$ cat src/rtl/pipeline_pkg.sv
// Shared pipeline definitions: hazard sequencer state encoding and register constants.
package pipeline_pkg;

  typedef enum logic [1:0] {
    BOOT     = 2'd0,
    RUN      = 2'd1,
    MEM_WAIT = 2'd2,
    ERROR    = 2'd3
  } hz_state_t;

  localparam logic [4:0] REG_X0 = 5'd0;

endpackage

$ cat src/rtl/sat_counter.sv
// Saturating up-counter with enable; holds at all-ones instead of wrapping.
module sat_counter #(
  parameter int W = 16
) (
  input  logic         clk,
  input  logic         rst_n,
  input  logic         en,
  output logic [W-1:0] cnt
);

  always_ff @(posedge clk or negedge rst_n) begin
    if (!rst_n) begin
      cnt <= '0;
    end else if (en && (cnt != '1)) begin
      cnt <= cnt + W'(1);
    end
  end

endmodule

$ cat src/rtl/hazard_ctrl.sv
// Stall/flush sequencer for the 5-stage pipeline: boot hold, load-use bubbles,
// branch flushes, data-memory freeze with timeout, and saturating event counters.
import pipeline_pkg::*;

module hazard_ctrl #(
  parameter int BOOT_CYCLES = 4,
  parameter int MEM_TIMEOUT = 255,
  parameter int CNT_W       = 16
) (
  input  logic             clk,
  input  logic             rst_n,
  input  logic             IDEX_MemoryRead,
  input  logic [4:0]       IDEX_rd,
  input  logic [4:0]       IFID_rs1,
  input  logic [4:0]       IFID_rs2,
  input  logic             branch,
  input  logic             dmem_req,
  input  logic             dmem_ack,
  output logic             PCWrite,
  output logic             IFIDWrite,
  output logic             IF_flush,
  output logic             IDEX_bubble,
  output logic             pipe_hold,
  output logic             mem_err,
  output logic [CNT_W-1:0] stall_cnt,
  output logic [CNT_W-1:0] flush_cnt,
  output hz_state_t        dbg_state
);

  localparam logic [7:0]  BOOT_LAST = 8'(BOOT_CYCLES - 1);
  localparam logic [15:0] WAIT_MAX  = 16'(MEM_TIMEOUT);

  hz_state_t   state;
  logic [7:0]  boot_cnt;
  logic [15:0] wait_cnt;
  logic        lu;
  logic        frz;
  logic        stall_inc;
  logic        flush_inc;

  // dmem_req is the valid side of the memory handshake and dmem_ack the ready
  // side: an access completes only in a cycle where both are high, so a request
  // with no ack freezes the pipe, and a dropped request ends the wait like an ack.
  assign lu  = IDEX_MemoryRead && (IDEX_rd != REG_X0) &&
               ((IDEX_rd == IFID_rs1) || (IDEX_rd == IFID_rs2));
  assign frz = dmem_req && !dmem_ack;

  assign dbg_state = state;

  always_comb begin
    PCWrite     = 1'b0;
    IFIDWrite   = 1'b0;
    IF_flush    = 1'b0;
    IDEX_bubble = 1'b0;
    pipe_hold   = 1'b0;
    stall_inc   = 1'b0;
    flush_inc   = 1'b0;
    case (state)
      BOOT: begin
        IF_flush    = 1'b1;
        IDEX_bubble = 1'b1;
      end
      RUN, MEM_WAIT: begin
        // MEM_WAIT shares the RUN priority chain; once frz is gone the ack cycle behaves like RUN.
        if (frz) begin
          pipe_hold = 1'b1;
        end else if (lu) begin
          IDEX_bubble = 1'b1;
          stall_inc   = 1'b1;
        end else if (branch) begin
          PCWrite   = 1'b1;
          IFIDWrite = 1'b1;
          IF_flush  = 1'b1;
          flush_inc = 1'b1;
        end else begin
          PCWrite   = 1'b1;
          IFIDWrite = 1'b1;
        end
      end
      default: begin
        pipe_hold = 1'b1;
      end
    endcase
  end

  always_ff @(posedge clk or negedge rst_n) begin
    if (!rst_n) begin
      state    <= BOOT;
      boot_cnt <= '0;
      wait_cnt <= '0;
      mem_err  <= 1'b0;
    end else begin
      case (state)
        BOOT: begin
          boot_cnt <= boot_cnt + 8'd1;
          if (boot_cnt == BOOT_LAST) state <= RUN;
        end
        RUN: begin
          if (frz) begin
            state    <= MEM_WAIT;
            wait_cnt <= 16'd1;
          end
        end
        MEM_WAIT: begin
          if (!frz) begin
            state    <= RUN;
            wait_cnt <= '0;
          end else if (wait_cnt == WAIT_MAX) begin
            state   <= ERROR;
            mem_err <= 1'b1;
          end else begin
            wait_cnt <= wait_cnt + 16'd1;
          end
        end
        default: begin
          state   <= ERROR;
          mem_err <= 1'b1;
        end
      endcase
    end
  end

  sat_counter #(.W(CNT_W)) u_stall_cnt (
    .clk   (clk),
    .rst_n (rst_n),
    .en    (stall_inc),
    .cnt   (stall_cnt)
  );

  sat_counter #(.W(CNT_W)) u_flush_cnt (
    .clk   (clk),
    .rst_n (rst_n),
    .en    (flush_inc),
    .cnt   (flush_cnt)
  );

endmodule

$ cat config.mk
export PLATFORM = ihp-sg13g2
export DESIGN_NAME = hazard_ctrl
export DESIGN_NICKNAME = d
export VERILOG_FILES = /design/src/rtl/pipeline_pkg.sv /design/src/rtl/sat_counter.sv /design/src/rtl/hazard_ctrl.sv
export SDC_FILE = /design/constraint.sdc
export NUM_CORES = 1
export LEC_CHECK = 0
export BUFFER_PORTS_ARGS = -buffer_cell sg13g2_buf_1
export CORE_MARGIN = 25
export CORE_UTILIZATION = 42
export DETAILED_ROUTE_END_ITERATION = 16
export GPL_TIMING_DRIVEN = 1
export PLACE_DENSITY_LB_ADDON = 0.05
export SYNTH_ARGS = -nofsm -noshare
export SYNTH_HDL_FRONTEND = slang
export SYNTH_HIERARCHICAL = 1
export SYNTH_SLANG_ARGS = --single-unit
$ cat constraint.sdc
create_clock -name clk -period 2.7 [get_ports clk]
set_input_delay 0.27 -clock clk [delete_from_list [all_inputs] [get_ports clk]]
set_output_delay 0.27 -clock clk [all_outputs]
set_load 0.1 [all_outputs]
==> out/metrics.cfg, run 1 <==
[setup_path]
path_delay_family = simple AND/OR/NAND/NOR gates
critPathArrivalTime_ps = 1520
cp.depth = 5
critPathMaxStageDelay_ps = 380
cpMaxStageDelayCell = buf_1
path_max_fanout = 6
startpoint_type = flip-flop
criticalPathCategory = reg -> out
crit_top_cell = nor2_1
crit_required_ps = 2430
reg2reg_depth = 8
worst_setup_path_end_kind = primary output
path_buf_inv = 1
critical_path.cell_chain = nor2b_1 > nor2_1 > or2_1 > nor2_1 > buf_1

[power]
cellLeakagePower_nw = 401
power_density_nw_per_um2 = 423
peakVddDrop_v = 0.00330

[synth]
syn_nets = 319
synth_cells = 298
synth_warnings = 5
synthTopCellsByArea = dfrbpq_1, xor2_1, nor2_1
syn_area_um2 = 5380
synthTopCellsByCount = dfrbpq_1, nor2_1, xor2_1
synthFlopType = dfrbpq_1
ys_seq_area_share_pct = 53.7
ys_seq_elements = 59
yosysMostFrequentCell = dfrbpq_1
synth_top_area_cell = dfrbpq_1
synth_top_area_share_pct = 53.7
yosysUniqueCellTypes = 31
syn_area_per_cell_um2 = 18.0

[place]
place_area_um2 = 5840
gp_congestion = 0.495
port_buffers = 60
dp_hpwl_um = 7330

[outcome]
status = finished, violations left
violations = max-fanout violations

[global_routing]
grt_max_degree = 17
grt_pass1_wl_um = 15300
overflow = 0
antenna_found_initial = 0
grt_pass1_vias = 2389
track_usage_pct = 5.19

[detailed_routing]
wl_metal3_um = 3920
wl_per_cell_um = 24.4
wl_um = 9430
antenna_left = 0
drtIter0Drc = 133
wl_metal4_um = 86
drt-pass1-iter-count = 4
via_per_inst = 6.06
drc_errors = 0
drt-metal2-wl_um = 5430
via_count = 2339

[cts]
post-cts-setup-buffers = 0
cts_htree_levels = 4
cts_root_buffer = buf_4
clockBufferDepth = 2
cts.sinks = 59
cts_buffers = 17
clk_pin_slew_ps = 30
clk_latency_ps = 330
cts_hold_buf = 0
cts_tree = done
post_cts_resized = 0

[timing]
setup_violations = 0
fmax_mhz = 560
rsz0062_at_grt = no
slew_headroom_pct = 81.9
final_hold_viol_count = 0
worst_pin_slew_ps = 455
finalCritPeriodShare_pct = 66.2
fanout_violations = 1
slew_violations = 0
finClkSkew_ps = 2.94
min_period_ps = 1790
setup_tns_ps = 0

[floorplan]
tap_cells = 0
coreArea_um2 = 12300
die_x_um = 163
dieArea_um2 = 26600
die_h_um = 163
placementRows = 29
start_util_pct = 43.7
pin_count = 61

[cells_and_area]
fin_nets = 404
drive_above_1_share_pct = 6.99
final_area_um2 = 6260
n_antenna_cell = 0
syn_to_final_growth_pct = 16.4

[hold_path]
min_path_type = in -> async

[run]
cap_violations = 0

area by class of cell:
class / count / area (um^2)
clock inverter: 5 / 27.2
sequential: 59 / 2890
fill: 732 / 6050
timing repair buffer: 74 / 539
multi-input combinational: 224 / 2370
inverter: 7 / 38.1
clock buffer: 17 / 392
cells by family (layout without fill, tap and decap cells):
kind of cell	after synthesis	after routing	synth area share (%)
compound gates	35	35	6.20
simple gates	147	147	26.3
mux	4	4	1.35
buf+inv	15	103	2.13
flops	59	59	53.7
xor+xnor	38	38	10.3
layout by cell type, fill, tap and decap left out:
master,n
a21o_1,2
a21oi_1,19
a22oi_1,5
and2_1,11
and2_2,2
and3_1,6
and4_1,6
and4_2,4
buf_1,73
buf_2,1
buf_4,1
buf_8,16
dfrbpq_1,59
inv_1,12
mux2_1,4
nand2_1,18
nand2b_1,3
nand3_1,8
nand3b_1,2
nand4_1,13
nor2_1,42
nor2_2,1
nor2b_1,5
nor3_1,9
nor4_1,5
nor4_2,2
o21ai_1,9
or2_1,3
or3_1,1
or4_1,6
xnor2_1,9
xor2_1,29
state kept, by name, summed over array words and instances (netlist names):
register	cells
boot_cnt	8
dbg_state	2
mem_err	1
u_flush_cnt/cnt	16
u_stall_cnt/cnt	16
wait_cnt	16
layer usage:
layer   vias to the layer above  track usage (%)  share of wire, %
Metal5                        -                0                 0
Metal4                        0                0              0.91
Metal3                       26             7.80                42
Metal2                     1047             13.6                58
Metal1                     1266                -                 -
per-stage QoR:
stage | cells | utilization, % | total power [mW] | worst slack (ps) | hold slack [ps]
floorplan | 298 | - | 1.84 | 254 | 260
global placement | 364 | 47.4 | 1.96 | 657 | 270
detailed placement | 364 | 47.4 | 1.96 | 622 | 274
CTS | 386 | 50.8 | 2.67 | 870 | 203
global route | 386 | 50.8 | 2.76 | 723 | 207
finish | 386 | 50.8 | 2.65 | 914 | 203
where the power goes:
| group | internal [mW] | switching, mW |
|---|---|---|
| Clock | 0.451 | 0.254 |
| Sequential | 1.32 | 0.0660 |
| Combinational | 0.112 | 0.440 |
path summary, 6_finish.rpt:
check / from / end / slack, ps
worst max-delay path: dbg_state[1] / IFIDWrite / 910
worst min-delay path: rst_n / u_stall_cnt/cnt[5] / 200
worst max register to register: dbg_state[1] / u_stall_cnt/cnt[14] / 950
worst min register to register: mem_err / mem_err / 280
max in group asynchronous: rst_n / wait_cnt[5] / 1870
min in group clk: branch / u_flush_cnt/cnt[0] / 250
No activity file was read; power rests on OpenSTA's default activity.
==> run 2, diff against run 1 <==
--- a/config.mk
+++ b/config.mk
@@ -5,6 +5,7 @@
 export SDC_FILE = /design/constraint.sdc
 export NUM_CORES = 1
 export LEC_CHECK = 0
+export ABC_AREA = 1
 export BUFFER_PORTS_ARGS = -buffer_cell sg13g2_buf_1
 export CORE_MARGIN = 25
 export CORE_UTILIZATION = 42
==> constraint.sdc (replaced) <==
create_clock -name clk -period 1.4 [get_ports clk]
set_input_delay 0.14 -clock clk [delete_from_list [all_inputs] [get_ports clk]]
set_output_delay 0.14 -clock clk [all_outputs]
set_load 0.1 [all_outputs]
==> run 2 against run 1 <==
Against the previous run: the flow finishes with violations (max-fanout violations, negative setup slack); total power increased by 130%; wire length increased by 25%; sequential cell count unchanged.
==> out/metrics.cfg, run 2 <==
[outcome]
status = finished, violations left
violations = max-fanout violations, negative setup slack

[cells_and_area]
nFillCells = 814  ; +11%
fin_nets = 569  ; +41%
top_regs = u_flush_cnt/cnt (16), u_stall_cnt/cnt (16), wait_cnt (16)
layout_common_cells = buf_1, inv_1, nand2_1, dfrbpq_1, nand3_1
utilization_pct = 55.6  ; +4.8 points
layout_commonest_cell = buf_1
drive_above_1_share_pct = 23.4  ; +16 points
syn_to_final_growth_pct = 28.1
n_antenna_cell = 0  ; unchanged

[place]
gp_congestion = 0.493  ; -0.50%
pre_cts_ws_ps = -55.4  ; -677 ps
port_buffers = 60  ; unchanged
dp_hpwl_um = 9140  ; +25%

[setup_path]
worst_setup_path_end_kind = flip-flop
startpoint_type = flip-flop
path_delay_family = simple AND/OR/NAND/NOR gates
critPathMaxStageDelay_ps = 190  ; -190 ps
crit_required_ps = 1610  ; -820 ps
cpMaxStageDelayCell = dfrbpq_2
path_max_fanout = 4  ; -2
critical_path.cell_chain = nand2_2 > nor3_2 > nand4_1 > nor3_2 > nand3_1 > nor3_2 > nand3_1 > buf_4 > buf_8 > nand3_1 > nand2_1
criticalPathCategory = reg -> reg
critPathArrivalTime_ps = 1680  ; +160 ps
path_buf_inv = 2  ; +1

[cts]
cts.sinks = 59  ; unchanged
cts_htree_levels = 4  ; unchanged
cts_tree = done
cts_root_buffer = buf_4
cts_buffers = 17  ; unchanged
clockBufferDepth = 2  ; unchanged
clk_latency_ps = 330  ; about the same
clk_pin_slew_ps = 30  ; about the same

[synth]
syn_area_um2 = 6080  ; +13%
synth_top_area_cell = dfrbpq_1
syn_nets = 423  ; +33%
synth_warnings = 5  ; unchanged
synthTopCellsByCount = dfrbpq_1, nand2_1, inv_1
ys_seq_area_share_pct = 47.5  ; -6.2 points
yosysMostFrequentCell = dfrbpq_1
synth_cells = 402  ; +35%
syn_area_per_cell_um2 = 15.1  ; -16%
synthTopCellsByArea = dfrbpq_1, nand3_1, nand2_1
synth_top_area_share_pct = 47.5  ; -6.2 points
ys_seq_elements = 59  ; unchanged
synthFlopType = dfrbpq_1
yosysUniqueCellTypes = 29  ; -6.5%

[power]
cellLeakagePower_nw = 427  ; +6.3%
peakVddDrop_v = 0.00684  ; +110%
power_density_nw_per_um2 = 781  ; +85%

[detailed_routing]
antenna_left = 0  ; unchanged
via_count = 2920  ; +25%
via_per_inst = 5.21  ; -14%
wl_per_cell_um = 21.1  ; -14%
drc_errors = 0  ; unchanged
drtIter0Drc = 95  ; -29%
wl_um = 11800  ; +25%
drt-pass1-iter-count = 4  ; unchanged

[timing]
slew_headroom_pct = 82.6  ; +0.71 points
slew_violations = 0  ; unchanged
setup_slack_ps = -74.6  ; -988 ps
finClkSkew_ps = 8.11  ; +5.17 ps
worst_pin_slew_ps = 437  ; -17.8 ps
setup_violations = 14  ; +14
rsz0062_at_grt = yes
finalCritPeriodShare_pct = 105
final_hold_viol_count = 0  ; unchanged
fanout_violations = 1  ; unchanged
whs_ps = 106  ; -97.7 ps
min_period_ps = 1470
fmax_mhz = 678

[floorplan]
dieArea_um2 = 29000  ; +9.0%
placementRows = 31  ; +6.9%
pin_count = 61  ; unchanged
start_util_pct = 43.4  ; -0.25 points
die_x_um = 170  ; +4.4%
tap_cells = 0  ; unchanged
coreArea_um2 = 14000  ; +14%
die_h_um = 170  ; +4.4%

[global_routing]
antenna_found_initial = 0  ; unchanged
grt_max_degree = 17  ; unchanged
overflow = 0  ; unchanged
grt_pass1_vias = 3055  ; +28%
grt_pass1_wl_um = 18900  ; +23%
track_usage_pct = 5.68  ; +0.49 points

[run]
cap_violations = 0  ; unchanged

[hold_path]
min_path_type = in -> reg

[run 2: cell types whose count changed after synthesis, moves of 11 or more]
cell     change
inv_1       +38
nand2_1     +34
nand2_2     +30
nand3_1     +36
nor2_1      -11
nor3_2      +13
xor2_1      -16
[run 2: layout make-up]
cell class,count,area [um^2],area share [%]
sequential,59,2920,37.4
timing repair buffer,135,1240,15.9
clock buffer,26,457,5.87
inverter,49,281,3.61
clock inverter,5,27.2,0.349
multi-input combinational,286,2870,36.8
[run 2: worst paths after layout]
path / from / endpoint / slack (ps) / depth (start not counted)
setup / recovery: u_flush_cnt/cnt[1] / u_flush_cnt/cnt[11] / -70 / 11
hold / removal: dmem_ack / dbg_state[1] / 110 / 4
setup reg to reg: u_flush_cnt/cnt[1] / u_flush_cnt/cnt[11] / -70 / 11
hold reg to reg: boot_cnt[7] / boot_cnt[7] / 280 / 1
max in group asynchronous: rst_n / wait_cnt[6] / 900 / 3
min in group asynchronous: rst_n / u_flush_cnt/cnt[10] / 140 / 2
[run 2: routing by layer]
layer	vias to the layer above	wire, um	global-route usage, %
Metal1	1660	-	-
Metal5	-	0	0
Metal4	0	105	0.0625
Metal2	1230	6980	14.9
Metal3	30	4710	8.51
[run 2: worst register-to-register path, delay by kind of cell, from the launching register on]
kind | cells | stage delay, ps
buf+inv | 2 | 220
flops | 1 | 190
simple gates | 9 | 940
[run 2: logic make-up after synthesis]
group,share of synthesized area (%)
buffers and inverters,6.12
multiplexers,0.298
AO/OA/AOI/OAI,4.65
AND/OR/NAND/NOR,35.2
flip-flops,47.5
XOR/XNOR,6.21
[run 2: per-stage QoR]
stage                     setup TNS, ps  area [um^2]  power [mW]  std cells
final                              -861         7790        6.08        560
after global routing              -4320         7790        6.36        560
after CTS                         -27.2         7640        6.08        553
after detailed placement           -518         7070        4.58        514
after global placement             -306         7070        4.57        514
after floorplan                  -15520         6120        4.06        402
[run 2: where the power goes]
group,internal (mW),switching [mW]
logic,0.587,1.27
registers,2.64,0.122
clock network,0.942,0.522
[run 2: repair_timing]
| item | 4_1_cts | 5_1_grt |
|---|---|---|
| pin swaps | 5 | 27 |
| setup endpoints to repair | 29 | 36 |
| resized for setup | 4 | 18 |
| setup buffers | 8 | 11 |
| hold buffers | 0 | 0 |
==> run 3, diff against run 2 <==
--- a/config.mk
+++ b/config.mk
@@ -8,7 +8,7 @@
 export ABC_AREA = 1
 export BUFFER_PORTS_ARGS = -buffer_cell sg13g2_buf_1
 export CORE_MARGIN = 25
-export CORE_UTILIZATION = 42
+export CORE_UTILIZATION = 51
 export DETAILED_ROUTE_END_ITERATION = 16
 export GPL_TIMING_DRIVEN = 1
 export PLACE_DENSITY_LB_ADDON = 0.05
==> run 3 against run 2 <==
Against the previous run: sequential share of layout area grew 0.55 points; non-clock buffer count shrank 10; first-iteration DRC count grew 75%; maximum frequency grew 5.3%; largest cell class unchanged; global-route usage grew 0.78 points; largest power group unchanged; critical path type unchanged; setup slack gained 75 ps; the flow still finishes with violations (max-fanout violations, negative setup slack).
==> out/metrics.cfg, run 3 (synthesized netlist as in run 2, its figures left out) <==
[outcome]
status = finished, violations left
violations = max-fanout violations, negative setup slack

[cells_and_area]
fin_nets = 559  ; -1.8%
finalNonFillerCells = 551  ; -1.6%
layout_commonest_cell = buf_1
n_antenna_cell = 0  ; unchanged
drive_above_1_share_pct = 24.7  ; +1.3 points
syn_to_final_growth_pct = 26.3
top_regs = u_flush_cnt/cnt (16), u_stall_cnt/cnt (16), wait_cnt (16)
layout_common_cells = buf_1, inv_1, dfrbpq_1, nand3_1, nand2_2

[cts]
clk_pin_slew_ps = 30  ; about the same
cts_buffers = 17  ; unchanged
cts.sinks = 59  ; unchanged
clockBufferDepth = 2  ; unchanged
cts_tree = done
cts_htree_levels = 4  ; unchanged
clk_latency_ps = 330  ; about the same
cts_root_buffer = buf_4

[place]
port_buffers = 60  ; unchanged
gp_congestion = 0.513  ; +4.0%
dp_hpwl_um = 9030  ; -1.2%
place_inst = 500  ; -2.7%
pre_cts_ws_ps = -26.0  ; +29.4 ps

[floorplan]
die_h_um = 159  ; -6.5%
die_x_um = 159  ; -6.5%
pin_count = 61  ; unchanged
tap_cells = 0  ; unchanged
placementRows = 28  ; -9.7%
coreArea_um2 = 11500  ; -18%
start_util_pct = 53.0  ; +9.5 points
dieArea_um2 = 25300  ; -13%

[setup_path]
reg2reg_depth = 11  ; unchanged
critPathArrivalTime_ps = 1610  ; -70 ps
r2r_start = u_stall_cnt/cnt[1]
worst_setup_path_end_kind = flip-flop
criticalPathCategory = reg -> reg
path_max_fanout = 8  ; +4
crit_required_ps = 1610  ; about the same
r2r_slack_ps = -0.1  ; +70 ps
startpoint_type = flip-flop
r2r-end = u_stall_cnt/cnt[1]

[global_routing]
use_metal3_pct = 10.1  ; +1.6 points
track_usage_pct = 6.45  ; +0.78 points
grt_pass1_vias = 3052  ; -0.098%
grtUsagemetal4_pct = 0  ; -0.063 points
overflow = 0  ; unchanged
grt_pass1_wl_um = 18800  ; -0.34%
antenna_found_initial = 0  ; unchanged
grt_max_degree = 17  ; unchanged
grtUsagemetal2_pct = 16.4  ; +1.6 points
busiest_layer = Metal2

[timing]
worst_pin_slew_ps = 434  ; -2.39 ps
setup_violations = 1  ; -13
setup_slack_ps = -0.113  ; +74.5 ps
whs_ps = 88.7  ; -17.1 ps
fmax_mhz = 714  ; +5.3%
finClkSkew_ps = 6.93  ; -1.19 ps
slew_violations = 0  ; unchanged
finalCritPeriodShare_pct = 100  ; -5.3 points
fanout_violations = 1  ; unchanged
final_hold_viol_count = 0  ; unchanged
min_period_ps = 1400  ; -74.5 ps
rsz0062_at_grt = yes
slew_headroom_pct = 82.7  ; +0.095 points

[hold_path]
min_path_type = in -> reg
hold_path_end = dbg_state[1]
holdPathStages = 4  ; unchanged
hp-start = dmem_ack

[detailed_routing]
wl_per_cell_um = 21.2  ; +0.54%
via_count = 2996  ; +2.6%
antenna_left = 0  ; unchanged
via_per_inst = 5.44  ; +4.3%
drc_errors = 0  ; unchanged
wl_um = 11700  ; -1.1%
drt-pass1-iter-count = 5  ; +1
drtIter0Drc = 166  ; +75%

[power]
power_density_nw_per_um2 = 784  ; +0.36%
peakVddDrop_v = 0.0121  ; +77%
cellLeakagePower_nw = 280  ; -34%

[run]
cap_violations = 0  ; unchanged

-- run 3: how the worst max path moves through the flow --
stage	endpoint	slack, ps	startpoint
floorplan	u_flush_cnt/cnt[13]	-520	u_flush_cnt/cnt[1]
global placement	u_stall_cnt/cnt[9]	20	IDEX_rd[0]
detailed placement	u_stall_cnt/cnt[5]	-30	IDEX_rd[0]
CTS	u_stall_cnt/cnt[7]	0.4	u_stall_cnt/cnt[1]
global route	u_flush_cnt/cnt[3]	-120	u_flush_cnt/cnt[1]
finish	u_stall_cnt/cnt[1]	-0.1	u_stall_cnt/cnt[1]
-- run 3: critical path, stage by stage (launching register included) --
cell	delay (ps)
dfrbpq_2	190
nand2_2	70
nor3_2	90
nand4_1	150
nor3_2	100
nand3_1	120
nor3_2	110
nand3_1	160
nand2_2	90
buf_8	110
nand2_2	50
nand2_2	30
-- run 3: routing by layer --
metal	up-vias	routed length (um)
Metal2	1307	6570
Metal1	1640	-
Metal5	-	21
Metal4	3	185
Metal3	46	4890
-- run 3: where the power goes --
part	switching, mW	internal (mW)
combinational	1.25	0.527
sequential	0.132	2.64
clock	0.519	0.951
-- run 3: area by class of cell --
type	instances	area, um^2
fill	601	3800
sequential	59	2920
inverter	49	283
timing repair buffer	125	1100
clock buffer	27	464
clock inverter	5	27.2
multi-input combinational	286	2890
-- run 3: what timing repair did --
item / 4_1_cts / 5_1_grt
gates resized for setup: 4 / 23
endpoints found under the setup margin: 13 / 36
hold buffers: 0 / 0
gates cloned: 0 / 0
setup buffers: 1 / 18
pin swaps: 2 / 8
-- run 3: metrics by stage --
stage / util, % / TNS (ps) / total power [mW] / cell area [um^2]
floorplan: - / -15520 / 4.06 / 6120
global placement: 60.4 / 0 / 4.51 / 6930
detailed placement: 60.4 / -143 / 4.54 / 6930
CTS: 64.9 / 0 / 6.03 / 7450
global route: 66.9 / -3230 / 6.28 / 7680
finish: 66.9 / -0.113 / 6.02 / 7680
